--- src/rtl/sm_pkg.sv ---
// rtl/sm_pkg.sv - shared types and helpers for the sign-magnitude frame accumulator
package sm_pkg;

  localparam int SM_N_DEF     = 8;
  localparam int SM_ACC_W_DEF = 9;
  localparam int MAG_MAX      = 2**(SM_ACC_W_DEF-1) - 1;

  typedef enum logic {ST_ACC, ST_HOLD} sm_state_e;

  // A zero magnitude always carries a positive sign, so -0 never escapes.
  function automatic logic sm_norm(input logic sign, input logic mag_zero);
    return sign & ~mag_zero;
  endfunction

endpackage

--- src/rtl/sm_ovf_add.sv ---
// rtl/sm_ovf_add.sv - combinational sign-magnitude adder with overflow flag
// SM_ACC_SAT_EN: saturate the magnitude on overflow instead of wrapping.
module sm_ovf_add
  import sm_pkg::*;
#(
  parameter int ACC_W = SM_ACC_W_DEF
) (
  input  logic             a_sign,
  input  logic [ACC_W-2:0] a_mag,
  input  logic             b_sign,
  input  logic [ACC_W-2:0] b_mag,
  output logic             sum_sign,
  output logic [ACC_W-2:0] sum_mag,
  output logic             ovf
);

  logic [ACC_W-1:0] mag_sum;
  logic             raw_sign;
  logic [ACC_W-2:0] raw_mag;

  always_comb begin
    mag_sum  = {1'b0, a_mag} + {1'b0, b_mag};
    ovf      = 1'b0;
    raw_sign = a_sign;
    raw_mag  = mag_sum[ACC_W-2:0];
    if (a_sign == b_sign) begin
      ovf = mag_sum[ACC_W-1];
`ifdef SM_ACC_SAT_EN
      if (mag_sum[ACC_W-1]) raw_mag = '1;
`else
      raw_mag = mag_sum[ACC_W-2:0];
`endif
    end else if (a_mag >= b_mag) begin
      raw_mag = a_mag - b_mag;
    end else begin
      raw_sign = b_sign;
      raw_mag  = b_mag - a_mag;
    end
    sum_mag  = raw_mag;
    sum_sign = sm_norm(raw_sign, raw_mag == '0);
  end

endmodule

--- src/rtl/sign_mag_acc.sv ---
// rtl/sign_mag_acc.sv - frame accumulator of sign-magnitude samples with handshake
// Overflow handling selected by SM_ACC_SAT_EN (saturate) or wrap when undefined.
module sign_mag_acc
  import sm_pkg::*;
#(
  parameter int N     = SM_N_DEF,
  parameter int ACC_W = SM_ACC_W_DEF,
  parameter int LEN   = 4
) (
  input  logic             clk,
  input  logic             reset,
  input  logic             clear,
  input  logic [N-1:0]     in_data,
  input  logic             in_valid,
  output logic             in_ready,
  output logic [ACC_W-1:0] out_data,
  output logic             out_valid,
  input  logic             out_ready,
  output logic             out_ovf
);

  localparam int CNT_W = $clog2(LEN);

  sm_state_e        state, state_nxt;
  logic             acc_sign, acc_sign_nxt;
  logic [ACC_W-2:0] acc_mag, acc_mag_nxt;
  logic [CNT_W-1:0] count, count_nxt;
  logic             ovf, ovf_nxt;

  logic             add_sign;
  logic [ACC_W-2:0] add_mag;
  logic             add_ovf;
  logic [ACC_W-2:0] smp_mag;

  assign smp_mag = {{(ACC_W-N){1'b0}}, in_data[N-2:0]};

  sm_ovf_add #(.ACC_W(ACC_W)) u_add (
    .a_sign   (acc_sign),
    .a_mag    (acc_mag),
    .b_sign   (in_data[N-1]),
    .b_mag    (smp_mag),
    .sum_sign (add_sign),
    .sum_mag  (add_mag),
    .ovf      (add_ovf)
  );

  assign in_ready  = (state == ST_ACC);
  assign out_valid = (state == ST_HOLD);
  assign out_data  = {acc_sign, acc_mag};
  assign out_ovf   = ovf;

  always_ff @(posedge clk or posedge reset) begin
    if (reset) begin
      state    <= ST_ACC;
      acc_sign <= 1'b0;
      acc_mag  <= '0;
      count    <= '0;
      ovf      <= 1'b0;
    end else begin
      state    <= state_nxt;
      acc_sign <= acc_sign_nxt;
      acc_mag  <= acc_mag_nxt;
      count    <= count_nxt;
      ovf      <= ovf_nxt;
    end
  end

  // clear outranks both sample acceptance and the output handshake.
  always_comb begin
    state_nxt    = state;
    acc_sign_nxt = acc_sign;
    acc_mag_nxt  = acc_mag;
    count_nxt    = count;
    ovf_nxt      = ovf;
    if (clear) begin
      state_nxt    = ST_ACC;
      acc_sign_nxt = 1'b0;
      acc_mag_nxt  = '0;
      count_nxt    = '0;
      ovf_nxt      = 1'b0;
    end else begin
      case (state)
        ST_ACC: begin
          if (in_valid) begin
            acc_sign_nxt = add_sign;
            acc_mag_nxt  = add_mag;
            ovf_nxt      = ovf | add_ovf;
            if (count == CNT_W'(LEN-1)) begin
              count_nxt = '0;
              state_nxt = ST_HOLD;
            end else begin
              count_nxt = count + 1'b1;
            end
          end
        end
        ST_HOLD: begin
          if (out_ready) begin
            state_nxt    = ST_ACC;
            acc_sign_nxt = 1'b0;
            acc_mag_nxt  = '0;
            ovf_nxt      = 1'b0;
          end
        end
        default: state_nxt = ST_ACC;
      endcase
    end
  end

endmodule

--- config.mk ---
export PLATFORM = asap7
export DESIGN_NAME = sign_mag_acc
export DESIGN_NICKNAME = d
export VERILOG_FILES = /design/src/rtl/sm_pkg.sv /design/src/rtl/sm_ovf_add.sv /design/src/rtl/sign_mag_acc.sv
export SDC_FILE = /design/constraint.sdc
export NUM_CORES = 1
export LEC_CHECK = 0
export BUFFER_PORTS_ARGS = -buffer_cell BUFx4_ASAP7_75t_R
export CORE_AREA = 0.8 0.8 8.5 10.6
export CORNER = BC
export DETAILED_ROUTE_END_ITERATION = 16
export DIE_AREA = 0 0 9.3 11.4
export PLACE_DENSITY = 0.6
export SLEW_MARGIN = 20
export SYNTH_ARGS = -nofsm -noshare
export SYNTH_HDL_FRONTEND = slang
export SYNTH_SLANG_ARGS = --single-unit
--- constraint.sdc ---
# times in ps, capacitances in fF
create_clock -name clk -period 270 [get_ports clk]
set_input_delay 27 -clock clk [delete_from_list [all_inputs] [get_ports clk]]
set_output_delay 27 -clock clk [all_outputs]
set_load 5 [all_outputs]
==> results of run 1 <==
## synthesized netlist by cell type (5+ instances only)
library cell,count,area (µm²)
AND2x2,12,1.05
AND4x1,5,0.510
AO21x1,9,0.787
AO22x1,6,0.787
BUFx3,5,0.437
DFFASRHQNx1,13,4.93
FAx1,5,1.02
INVx1,27,1.18
MAJx2,11,1.44
NAND2x1,8,0.700
OA211x2,6,0.700
OA21x2,12,1.22
OR2x2,12,1.05
OR4x1,6,0.612
XNOR2x2,7,1.12
## sequential cells by signal, indices dropped and copies added, names as in the netlist
name	flops
acc_mag	8
acc_sign	1
count	2
out_ovf	1
out_valid	1
## power groups by stage
stage	Sequential, µW	Clock (µW)	Combinational (µW)
final	84.9	44.1	406
after global routing	86.1	47.3	422
after CTS	85.0	45.1	404
after detailed placement	86.5	0	402
after global placement	86.3	0	402
after floorplan	80.5	0	345
## path summary, 6_finish.rpt
kind / slack [ps] / to / from
worst max-delay path: -15 / acc_sign / acc_mag[0]
worst min-delay path: 9 / out_valid / clear
worst max register to register: -15 / acc_sign / acc_mag[0]
worst min register to register: 40 / out_ovf / out_ovf
max in group asynchronous: 238 / acc_mag[3] / reset
min in group asynchronous: 17 / acc_sign / reset
## metrics by stage
stage               cell area (µm²)  util, %  worst slack, ps  total power, µW  cells
finish                         30.9     41.4            -14.9              535    319
CTS                            30.8     41.3            -18.2              535    318
detailed placement             30.4     40.7            -16.4              488    313
global route                   30.9     41.4            -25.2              555    319
floorplan                      25.6        -            -40.8              425    212
global placement               30.4     40.7            -14.9              488    313
## area by class of cell
cell class | instances | area (µm²) | area share (%)
multi-input cells | 145 | 17.5 | 56.6
flip-flops and latches | 13 | 4.93 | 16.0
repair buffers | 44 | 4.26 | 13.8
well taps | 72 | 2.10 | 6.80
inverters | 28 | 1.27 | 4.11
tie cells | 13 | 0.569 | 1.84
clock buffers | 4 | 0.292 | 0.944
## critical path, delay by kind of cell (launching register included)
| kind | cells | cell delay [ps] |
|---|---|---|
| compound gates | 3 | 69 |
| fa+ha+maj | 4 | 79 |
| flops | 1 | 47 |
| buf+inv | 3 | 25 |
| simple gates | 3 | 62 |
## cells by family (layout without fill, tap and decap cells)
logic type | after synthesis | count (layout) | share of synthesized area, %
DFF | 13 | 13 | 19.7
and+or+nand+nor | 59 | 59 | 22.4
adders and majority gates | 16 | 16 | 9.85
AOI/OAI and AO/OA | 60 | 60 | 30.7
other | 1 | 13 | 0.175
xor gates and xnor gates | 10 | 10 | 6.41
buffers and inverters | 41 | 76 | 10.7
## routing by layer
metal | global-route usage (%) | vias up | share of wire (%)
M7 | 0 | - | 0
M6 | 0 | 0 | 0
M5 | 1.39 | 0 | 2.4
M4 | 1.26 | 16 | 5.3
M3 | 14.4 | 82 | 54
M2 | 13.5 | 1118 | 38
M1 | - | 783 | -
## what timing repair did
| action | 4_1_cts | 5_1_grt |
|---|---|---|
| gates resized for setup | 1 | 0 |
| setup buffers | 1 | 1 |
| pin swaps | 5 | 5 |
| setup endpoints to repair | 2 | 2 |
==> impl_results.md, run 1 <==
* Failing checks: setup timing
* First drt pass iteration count at 4
* Commonest non-fill, non-tap cell in the layout: INVx1
* Max Clock Freq at about 3500 MHz
* Initial Util at about a third
* Slowest stage delay, CP at around 47 ps
* Die W at 9.30 µm
* N_diodes at 0
* CP max-delay cell: DFFASRHQNx1
* Hold Crit Depth at 2
* Final Hold Fails at 0
* CTS Sinks at 13
* Pint at between 200 and 300 µW
* RSZ-0062 raised after global routing: yes
* Comb power frac at roughly 76%
* HP Class: primary input to flip-flop
* Hold Slack at ~8.8 ps
* Initial drt markers at 16
* Final WS setup at -14.9 ps
* Crit path required time at slightly below 300 ps
* Reg2Reg Depth at 13
* Worst-path clk slew at ~18 ps
* Switching Share at 45.3%
* Syn_area_per_cell at ~0.13 µm²
* Sequential element share of the synthesized area at approximately a fifth
* Overflow after GRT at 0
* Clock tree root buffer cell: BUFx2
* Max FO, Critical Path at 2
* Worst Max-Slew Pin Slew at roughly 80 ps
* CTS tree: done
* Synth Warn # at 1
* Port Buffers at 24
* Ys flop type: DFFASRHQNx1
* Cell area after synthesis at about 25 µm²
* Routed M3 length at roughly 300 µm
* Critical path type: flip-flop to flip-flop
* CP cell instances: INVx2, AND2x4, FAx1, INVx1, MAJx2, MAJx2, FAx1, INVx1, OR3x1, OA211x2, OA211x2, OR5x1, AO211x2
* Sequential share of power at approximately 16%
* Pwr dens at about 17000 nW/µm²
* Synth unique cells at 42
* Number of synthesized register bits at 13
* Worst Path Arrival at roughly 310 ps
* WL M4 at 29 µm
* # IOs at 25
* Final setup violation count at 1
* Antenna viol nets, final at 0
* Clock tree buffer depth at 2
* Worst relative slew slack at about 74%
* Die Height at between 10 and 15 µm
* Clock Latency Late Sink at between 30 and 40 ps
* Die ar. at ~110 µm²
* Area growth from synthesis to layout at 23.5%
* Crit share post-route at 106%
* Setup TNS at -14.9 ps
* Routed WL at between 500 and 600 µm
* Post-Syn Instances at 200
* Share of layout cells above drive strength 1 at around 50%
* Area of the core at approximately 75 µm²
* Final Wtd Congestion at 0.542
* M2 wire length at around 210 µm
* CTS H-tree lvls at 1
* Outcome: complete, but fails checks
* Ys async rst share at between 90% and 100%
* Post-DP HPWL at roughly 470 µm
* Via-per-instance ratio at 6.27
* CTS Hold Bufs at 0
* DRC Markers at 0
* Total CTS buffers at 3
* Max Slew Vio Count at 0
* Critical Path Source Type: flip-flop
* Commonest non-fill, non-tap cells in the layout: INVx1, BUFx4, BUFx3
* Clk network pwr share at 8.2%
* Static power due to leakage at 0.0191 µW
* Min cycle time layout at 285 ps
* Vias in the first global route at between 1500 and 2000
* Nets at between 200 and 300
* Worst setup EP type: flip-flop
* Max-cap viol count at 0
* Maximum VDD drop at roughly 3600 µV
* Largest net degree at the start of global routing at 14
* Final-layout fill cell count at 392
* Sw Pwr at between 200 and 250 µW
* DR vias at approximately 2000
* First-pass GRT wire length at 884 µm
* DR WL/cell at between 1.5 and 2 µm
* Site Rows at 36
* Skew final at 2.29 ps
* Gr usage total at between 6 and 7%
Power figures use the tool's default switching activity.
==> run 2, diff against run 1 <==
CTS_BUF_LIST = BUFx16f_ASAP7_75t_R   (was default)
==> run 2 against run 1 <==
  * The run still ends with setup timing unresolved
  * Clock skew is 1.0 ps lower
  * Via count increased by 0.30%
  * Routed wire length up 0.54%
  * Setup slack worse by 0.51 ps
  * Sequential cell count is the same
  * Critical path type unchanged
  * Highest routed layer unchanged
==> impl_results.md, run 2 (synthesized netlist as in run 1, its figures left out) <==
* Min cycle time layout at 285 ps
* Static power due to leakage at approximately 0.02 µW
* Die Height at 11.4 µm
* Initial drt markers at 22
* Final Wtd Congestion at between 0.5 and 0.6
* Worst reg-to-reg setup slack at -15 ps
* Placement Cell Area at approximately 30 µm²
* DRC Markers at 0
* CTS Sinks at 13
* Critical path type: flip-flop to flip-flop
* Cell Count, Final, Fillers Out at 319
* Most flop-heavy register: acc_mag
* Failing checks: setup timing
* Final core utilization at ~42%
* Final-layout fill cell count at between 300 and 400
* Setup crit start: acc_mag[0]
* Critical Path End: acc_sign
* FF-to-FF Start: acc_mag[0]
* Reg2Reg Depth at 13
* CTS tree: done
* Final setup violation count at 1
* Max Clock Freq at between 3000 and 4000 MHz
* Routed WL at around 550 µm
* Post-DP HPWL at ~470 µm
* Commonest non-fill, non-tap cell in the layout: INVx1
* Final Hold Fails at 0
* Area growth from synthesis to layout at 26.4%
* Worst relative slew slack at between 70% and 80%
* HP Class: primary input to flip-flop
* R2R Path End: acc_sign
* Overflow after GRT at 0
* Crit share post-route at 106%
* Port Buffers at 24
* Worst Path Arrival at 308 ps
* CTS H-tree lvls at 1
* Gr usage total at under 10%
* Nets at 266
* Maximum VDD drop at 4730 µV
* Commonest non-fill, non-tap cells in the layout: INVx1, BUFx4, BUFx3
* Via-per-instance ratio at 6.29
* First-pass GRT wire length at 889 µm
* Max FO, Critical Path at 2
* DR vias at 2005
* Cell Count Post-Placement at 313
* Largest regs: acc_mag x8, count x2
* WL M4 at 30 µm
* Pwr dens at between 15000 and 20000 nW/µm²
* Area of the core at ~75 µm²
* Clock Latency Late Sink at around 28 ps
* Total CTS buffers at 3
* Critical Path Source Type: flip-flop
* Outcome: complete, but fails checks
* Share of layout cells above drive strength 1 at 49.4%
* Skew final at 1.27 ps
* Die ar. at approximately 110 µm²
* Max Slew Vio Count at 0
* Multi-input logic area at 17.5 µm²
* M2 wire length at 209 µm
* Clock tree root buffer cell: BUFx16f
* Setup Slack @ Placement at -16.4 ps
* Sequential cell area at between 4 and 5 µm²
* First drt pass iteration count at 4
* Clock tree buffer depth at 2
* Initial Util at roughly a third
* Worst setup EP type: flip-flop
* Crit path required time at 293 ps
* Final WS setup at -15.4 ps
* Worst Max-Slew Pin Slew at 83.1 ps
* Antenna viol nets, final at 0
* Design Area, Final at roughly 32 µm²
* Die W at 9.30 µm
* # IOs at 25
* Routed M3 length at 300 µm
* Vias in the first global route at approximately 1900
* Largest net degree at the start of global routing at 14
* Max-cap viol count at 0
* N_diodes at 0
* Site Rows at 36
* RSZ-0062 raised after global routing: yes
* Max reg flops at 8
* Worst-path clk slew at a little under 7 ps
* DR WL/cell at between 1.5 and 2 µm
[run 2: changes by cell type in the layout (fill, tap and decap cells not counted), sizes merged]
cell,previous run,this run
BUF,48,47
INV,28,29
[run 2: worst min path at each step]
| stage | startpoint | endpoint | cells after the start |
|---|---|---|---|
| CTS | clear | out_valid | 2 |
| detailed placement | out_ovf | out_ovf | 1 |
| global route | clear | out_valid | 2 |
| floorplan | clear | count[1] | 1 |
| finish | clear | out_valid | 2 |
| global placement | out_ovf | out_ovf | 1 |
[run 2: stage by stage]
stage / hold WS [ps] / power, µW / TNS [ps]
floorplan: 22.6 / 425 / -59.9
global placement: 39.3 / 488 / -14.9
detailed placement: 40.0 / 488 / -16.4
CTS: 14.1 / 627 / -17.4
global route: 14.4 / 648 / -24.0
finish: 14.5 / 628 / -15.4
[run 2: power breakdown]
group / switching (µW) / internal [µW] / leakage (µW)
Combinational: 200 / 206 / 0.0176
Sequential: 18.3 / 67.5 / 0.00137
Clock: 34.0 / 102 / 0.000995
[run 2: what timing repair did]
item	CTS	global route
pin swaps	5	4
setup buffers	1	1
endpoints found under the setup margin	2	2
hold buffers	0	0
resized for setup	1	0
[run 2: final cells by class]
class / instances / share of cell area (%)
Tap cell: 72 / 6.65
Clock inverter: 1 / 0.138
Inverter: 28 / 4.01
Multi-Input combinational cell: 145 / 55.3
Timing Repair Buffer: 44 / 13.5
Tie cell: 13 / 1.80
Sequential cell: 13 / 15.6
Clock buffer: 3 / 3.05
[run 2: critical path, stage by stage (launching register included)]
cell and delay, ps:
DFFASRHQNx1 44, INVx2 8, AND2x4 15, FAx1 18, INVx1 8, MAJx2 20
MAJx2 22, FAx1 20, INVx1 9, OR3x1 19, OA211x2 25, OA211x2 26
OR5x1 28, AO211x2 18
[run 2: per-layer routing]
layer  part of all wire, %  up-vias  track usage [%]
M7                       0        -                0
M2                      38     1120             13.7
M3                      54       88             14.4
M6                       0        0                0
M1                       -      783                -
M4                     5.4       14             1.26
M5                     2.3        0             1.62
==> run 3, diff against run 2 <==
ABC_AREA = 1   (was default)
CORE_AREA = 0.8 0.8 8.8 10.9   (was 0.8 0.8 8.5 10.6)
DIE_AREA = 0 0 9.6 11.7   (was 0 0 9.3 11.4)
PLACE_DENSITY = 0.59   (was 0.6)
==> run 3 against run 2 <==
  * The flow now finishes without violations
  * Die area grew 5.9%
  * Hold slack gained 7.8 ps
  * Area after synthesis grew 7.4%
  * Largest cell class unchanged
  * Combinational power grew 23%
==> impl_results.md, run 3 <==
* Outcome: finished clean
* Clock tree buffer depth at 2
* Sequential element share of the synthesized area at between 10% and 20%
* Area of the core at between 70 and 80 µm²
* Antenna viol nets, final at 0
* Worst setup EP type: flip-flop
* Final Hold Fails at 0
* Initial Util at about 34%
* Crit. path cell count at 13
* Post-Syn Instances at approximately 230
* Overflow after GRT at 0
* Clock tree root buffer cell: BUFx16f
* CTS Sinks at 13
* Die Height at about 12 µm
* Post-DP HPWL at between 500 and 600 µm
* Compound-gate portion of the synthesized area at between 30% and 40%
* Clock Latency Late Sink at 28 ps
* Final setup violation count at 0
* Gr usage total at 6.60%
* R2R Path End: acc_sign
* N_diodes at 0
* Ys flop type: DFFASRHQNx1
* Synth unique cells at 28
* Largest net degree at the start of global routing at 14
* Critical path type: flip-flop to flip-flop
* Port Buffers at 24
* Top cells by area, synth: DFFASRHQNx1, AOI21x1, OAI21x1, NOR2x1, NAND2x1
* Most common cell in the netlist: INVx1
* CP bufs+invs at 2
* Final Wtd Congestion at ~0.50
* DR WL/cell at between 1.5 and 2 µm
* Max Clock Freq at ~3900 MHz
* Hold Slack at between 20 and 25 ps
* Initial drt markers at 14
* Routed WL at about 570 µm
* Critical Path Source Type: flip-flop
* Area growth from synthesis to layout at 24.1%
* Max-cap viol count at 0
* Skew final at about 1.2 ps
* HP Class: primary input to async pin
* CP cell instances: INVx2, AND2x2, FAx1, BUFx3, FAx1, NAND3x1, NAND2x1, AND2x2, NOR3x1, AOI21x1, NAND2x1, OAI21x1, NAND2x2
* Nets at about 290
* CTS H-tree lvls at 1
* Setup crit start: acc_mag[0]
* Synth area leader: DFFASRHQNx1
* Max FO, Critical Path at 3
* Number of synthesized register bits at 13
* Commonest non-fill, non-tap cells in the layout: INVx1, AOI21x1, NOR2x1
* Adder-cell share of the synthesized area at 4.29%
* First drt pass iteration count at 3
* Ys async rst share at between 90% and 100%
* Max reg flops at 8
* # IOs at 25
* CTS tree: done
* CP max-delay cell: DFFASRHQNx1
* Commonest non-fill, non-tap cell in the layout: INVx1
* Worst Max-Slew Pin Slew at 81.8 ps
* Total CTS buffers at 3
* Setup TNS at 0 ps
* Most flop-heavy register: acc_mag
* Maximum VDD drop at about 4100 µV
* Via-per-instance ratio at about 5.7
* First-pass GRT wire length at a little over 900 µm
* DRC Markers at 0
* Share of layout cells above drive strength 1 at 28.7%
* Largest family of logic cells by synthesized area: compound AO/OA/AOI/OAI gates
* Worst-path clk slew at ~6.9 ps
* Reg2Reg Depth at 13
* Vias in the first global route at approximately 2000
* Synth top area share at 18.3%
* Worst Path Arrival at about 270 ps
* CTS Hold Bufs at 0
* Syn_area_per_cell at about 0.12 µm²
* Slowest stage delay, CP at around 50 ps
* Min cycle time layout at roughly 260 ps
* FF-to-FF Start: acc_mag[0]
* Cell area after synthesis at between 20 and 30 µm²
* Die W at 9.60 µm
* Static power due to leakage at between 0.015 and 0.02 µW
* Worst reg-to-reg setup slack at about 12 ps
* Crit share post-route at a little over nine tenths
* Area share of and/or/nand/nor cells after synthesis at between 20% and 30%
* Crit path required time at about 280 ps
* Synth Warn # at 1
* DR vias at around 2000
* Worst relative slew slack at about three quarters
* Family with the most delay on the worst path: simple AND/OR/NAND/NOR gates
* Largest regs: acc_mag x8, count x2
* Max Slew Vio Count at 0
* RSZ-0062 raised after global routing: no
* Commonest cells in the netlist: INVx1, AOI21x1, NOR2x1
* Site Rows at 37
* Die ar. at between 100 and 150 µm²
* Post-synthesis xor/xnor area fraction at 11.3%
* Pwr dens at 22200 nW/µm²
==> run 3: changes by cell type after synthesis, sizes merged, moves of 6 or more <==
cell / change
MAJ: -10
BUF: -8
OR2: -11
INV: +8
NOR2: +25
AOI21: +26
OR4: -6
AND2: -8
NAND2: +20
XOR2: +9
OAI21: +17
OA21: -9
==> run 3: routing by layer <==
layer  vias to the layer above  wire length (µm)  share of wire [%]  track usage (%)
M1                         804                 -                  -                -
M6                           0                 0                  0                0
M5                           0                17                3.0             1.84
M2                        1098               193                 34             12.1
M7                           -                 0                  0                0
M3                          51               344                 60             16.7
M4                          24                15                2.6            0.711
==> run 3: what timing repair did <==
action	CTS	global route
gates resized for setup	0	0
setup endpoints to repair	0	1
setup buffers	0	1
==> run 3: worst register-to-register path, delay by kind of cell (launching register included) <==
| kind | cells | stage delay, ps |
|---|---|---|
| and+or+nand+nor | 7 | 99 |
| DFF | 1 | 50 |
| adders and majority gates | 2 | 42 |
| buffers and inverters | 2 | 31 |
| AOI/OAI and AO/OA | 2 | 21 |
==> run 3: worst max-delay path by stage <==
stage	end	slack, ps
2_1_floorplan	acc_sign	1
3_3_place_gp	acc_sign	13
3_5_place_dp	acc_sign	9
4_1_cts	acc_sign	7
5_1_grt	acc_sign	0.3
6_report	acc_sign	12
==> run 3: logic make-up after synthesis <==
family	after synthesis
AND/OR/NAND/NOR	72
flip-flops	13
buffers and inverters	41
adder cells (fa/ha/maj)	6
other	1
AO/OA/AOI/OAI	75
XOR/XNOR	19
==> run 3: final cells by class <==
| cell class | count | area, µm² |
|---|---|---|
| multi-input combinational | 172 | 19.7 |
| inverter | 36 | 1.65 |
| tie | 13 | 0.569 |
| fill | 428 | 46.0 |
| timing repair buffer | 34 | 3.32 |
| sequential | 13 | 4.93 |
| clock buffer | 3 | 0.962 |
| clock inverter | 1 | 0.0437 |
| tap | 74 | 2.16 |
==> run 3: report_power, final <==
group          switching (µW)  internal [µW]
logic                     291            210
registers                26.3           78.6
clock network            33.3            102
==> run 3: through the flow <==
stage / cell area [µm²] / cells / power, µW / setup slack (ps) / utilization [%]
final: 33.3 / 346 / 740 / 12.1 / 42.0
after floorplan: 27.4 / 239 / 528 / 0.972 / -
after CTS: 33.2 / 345 / 744 / 6.85 / 41.9
after global placement: 32.2 / 341 / 604 / 13.3 / 40.7
after global routing: 33.3 / 346 / 769 / 0.283 / 42.0
after detailed placement: 32.2 / 341 / 605 / 8.95 / 40.7
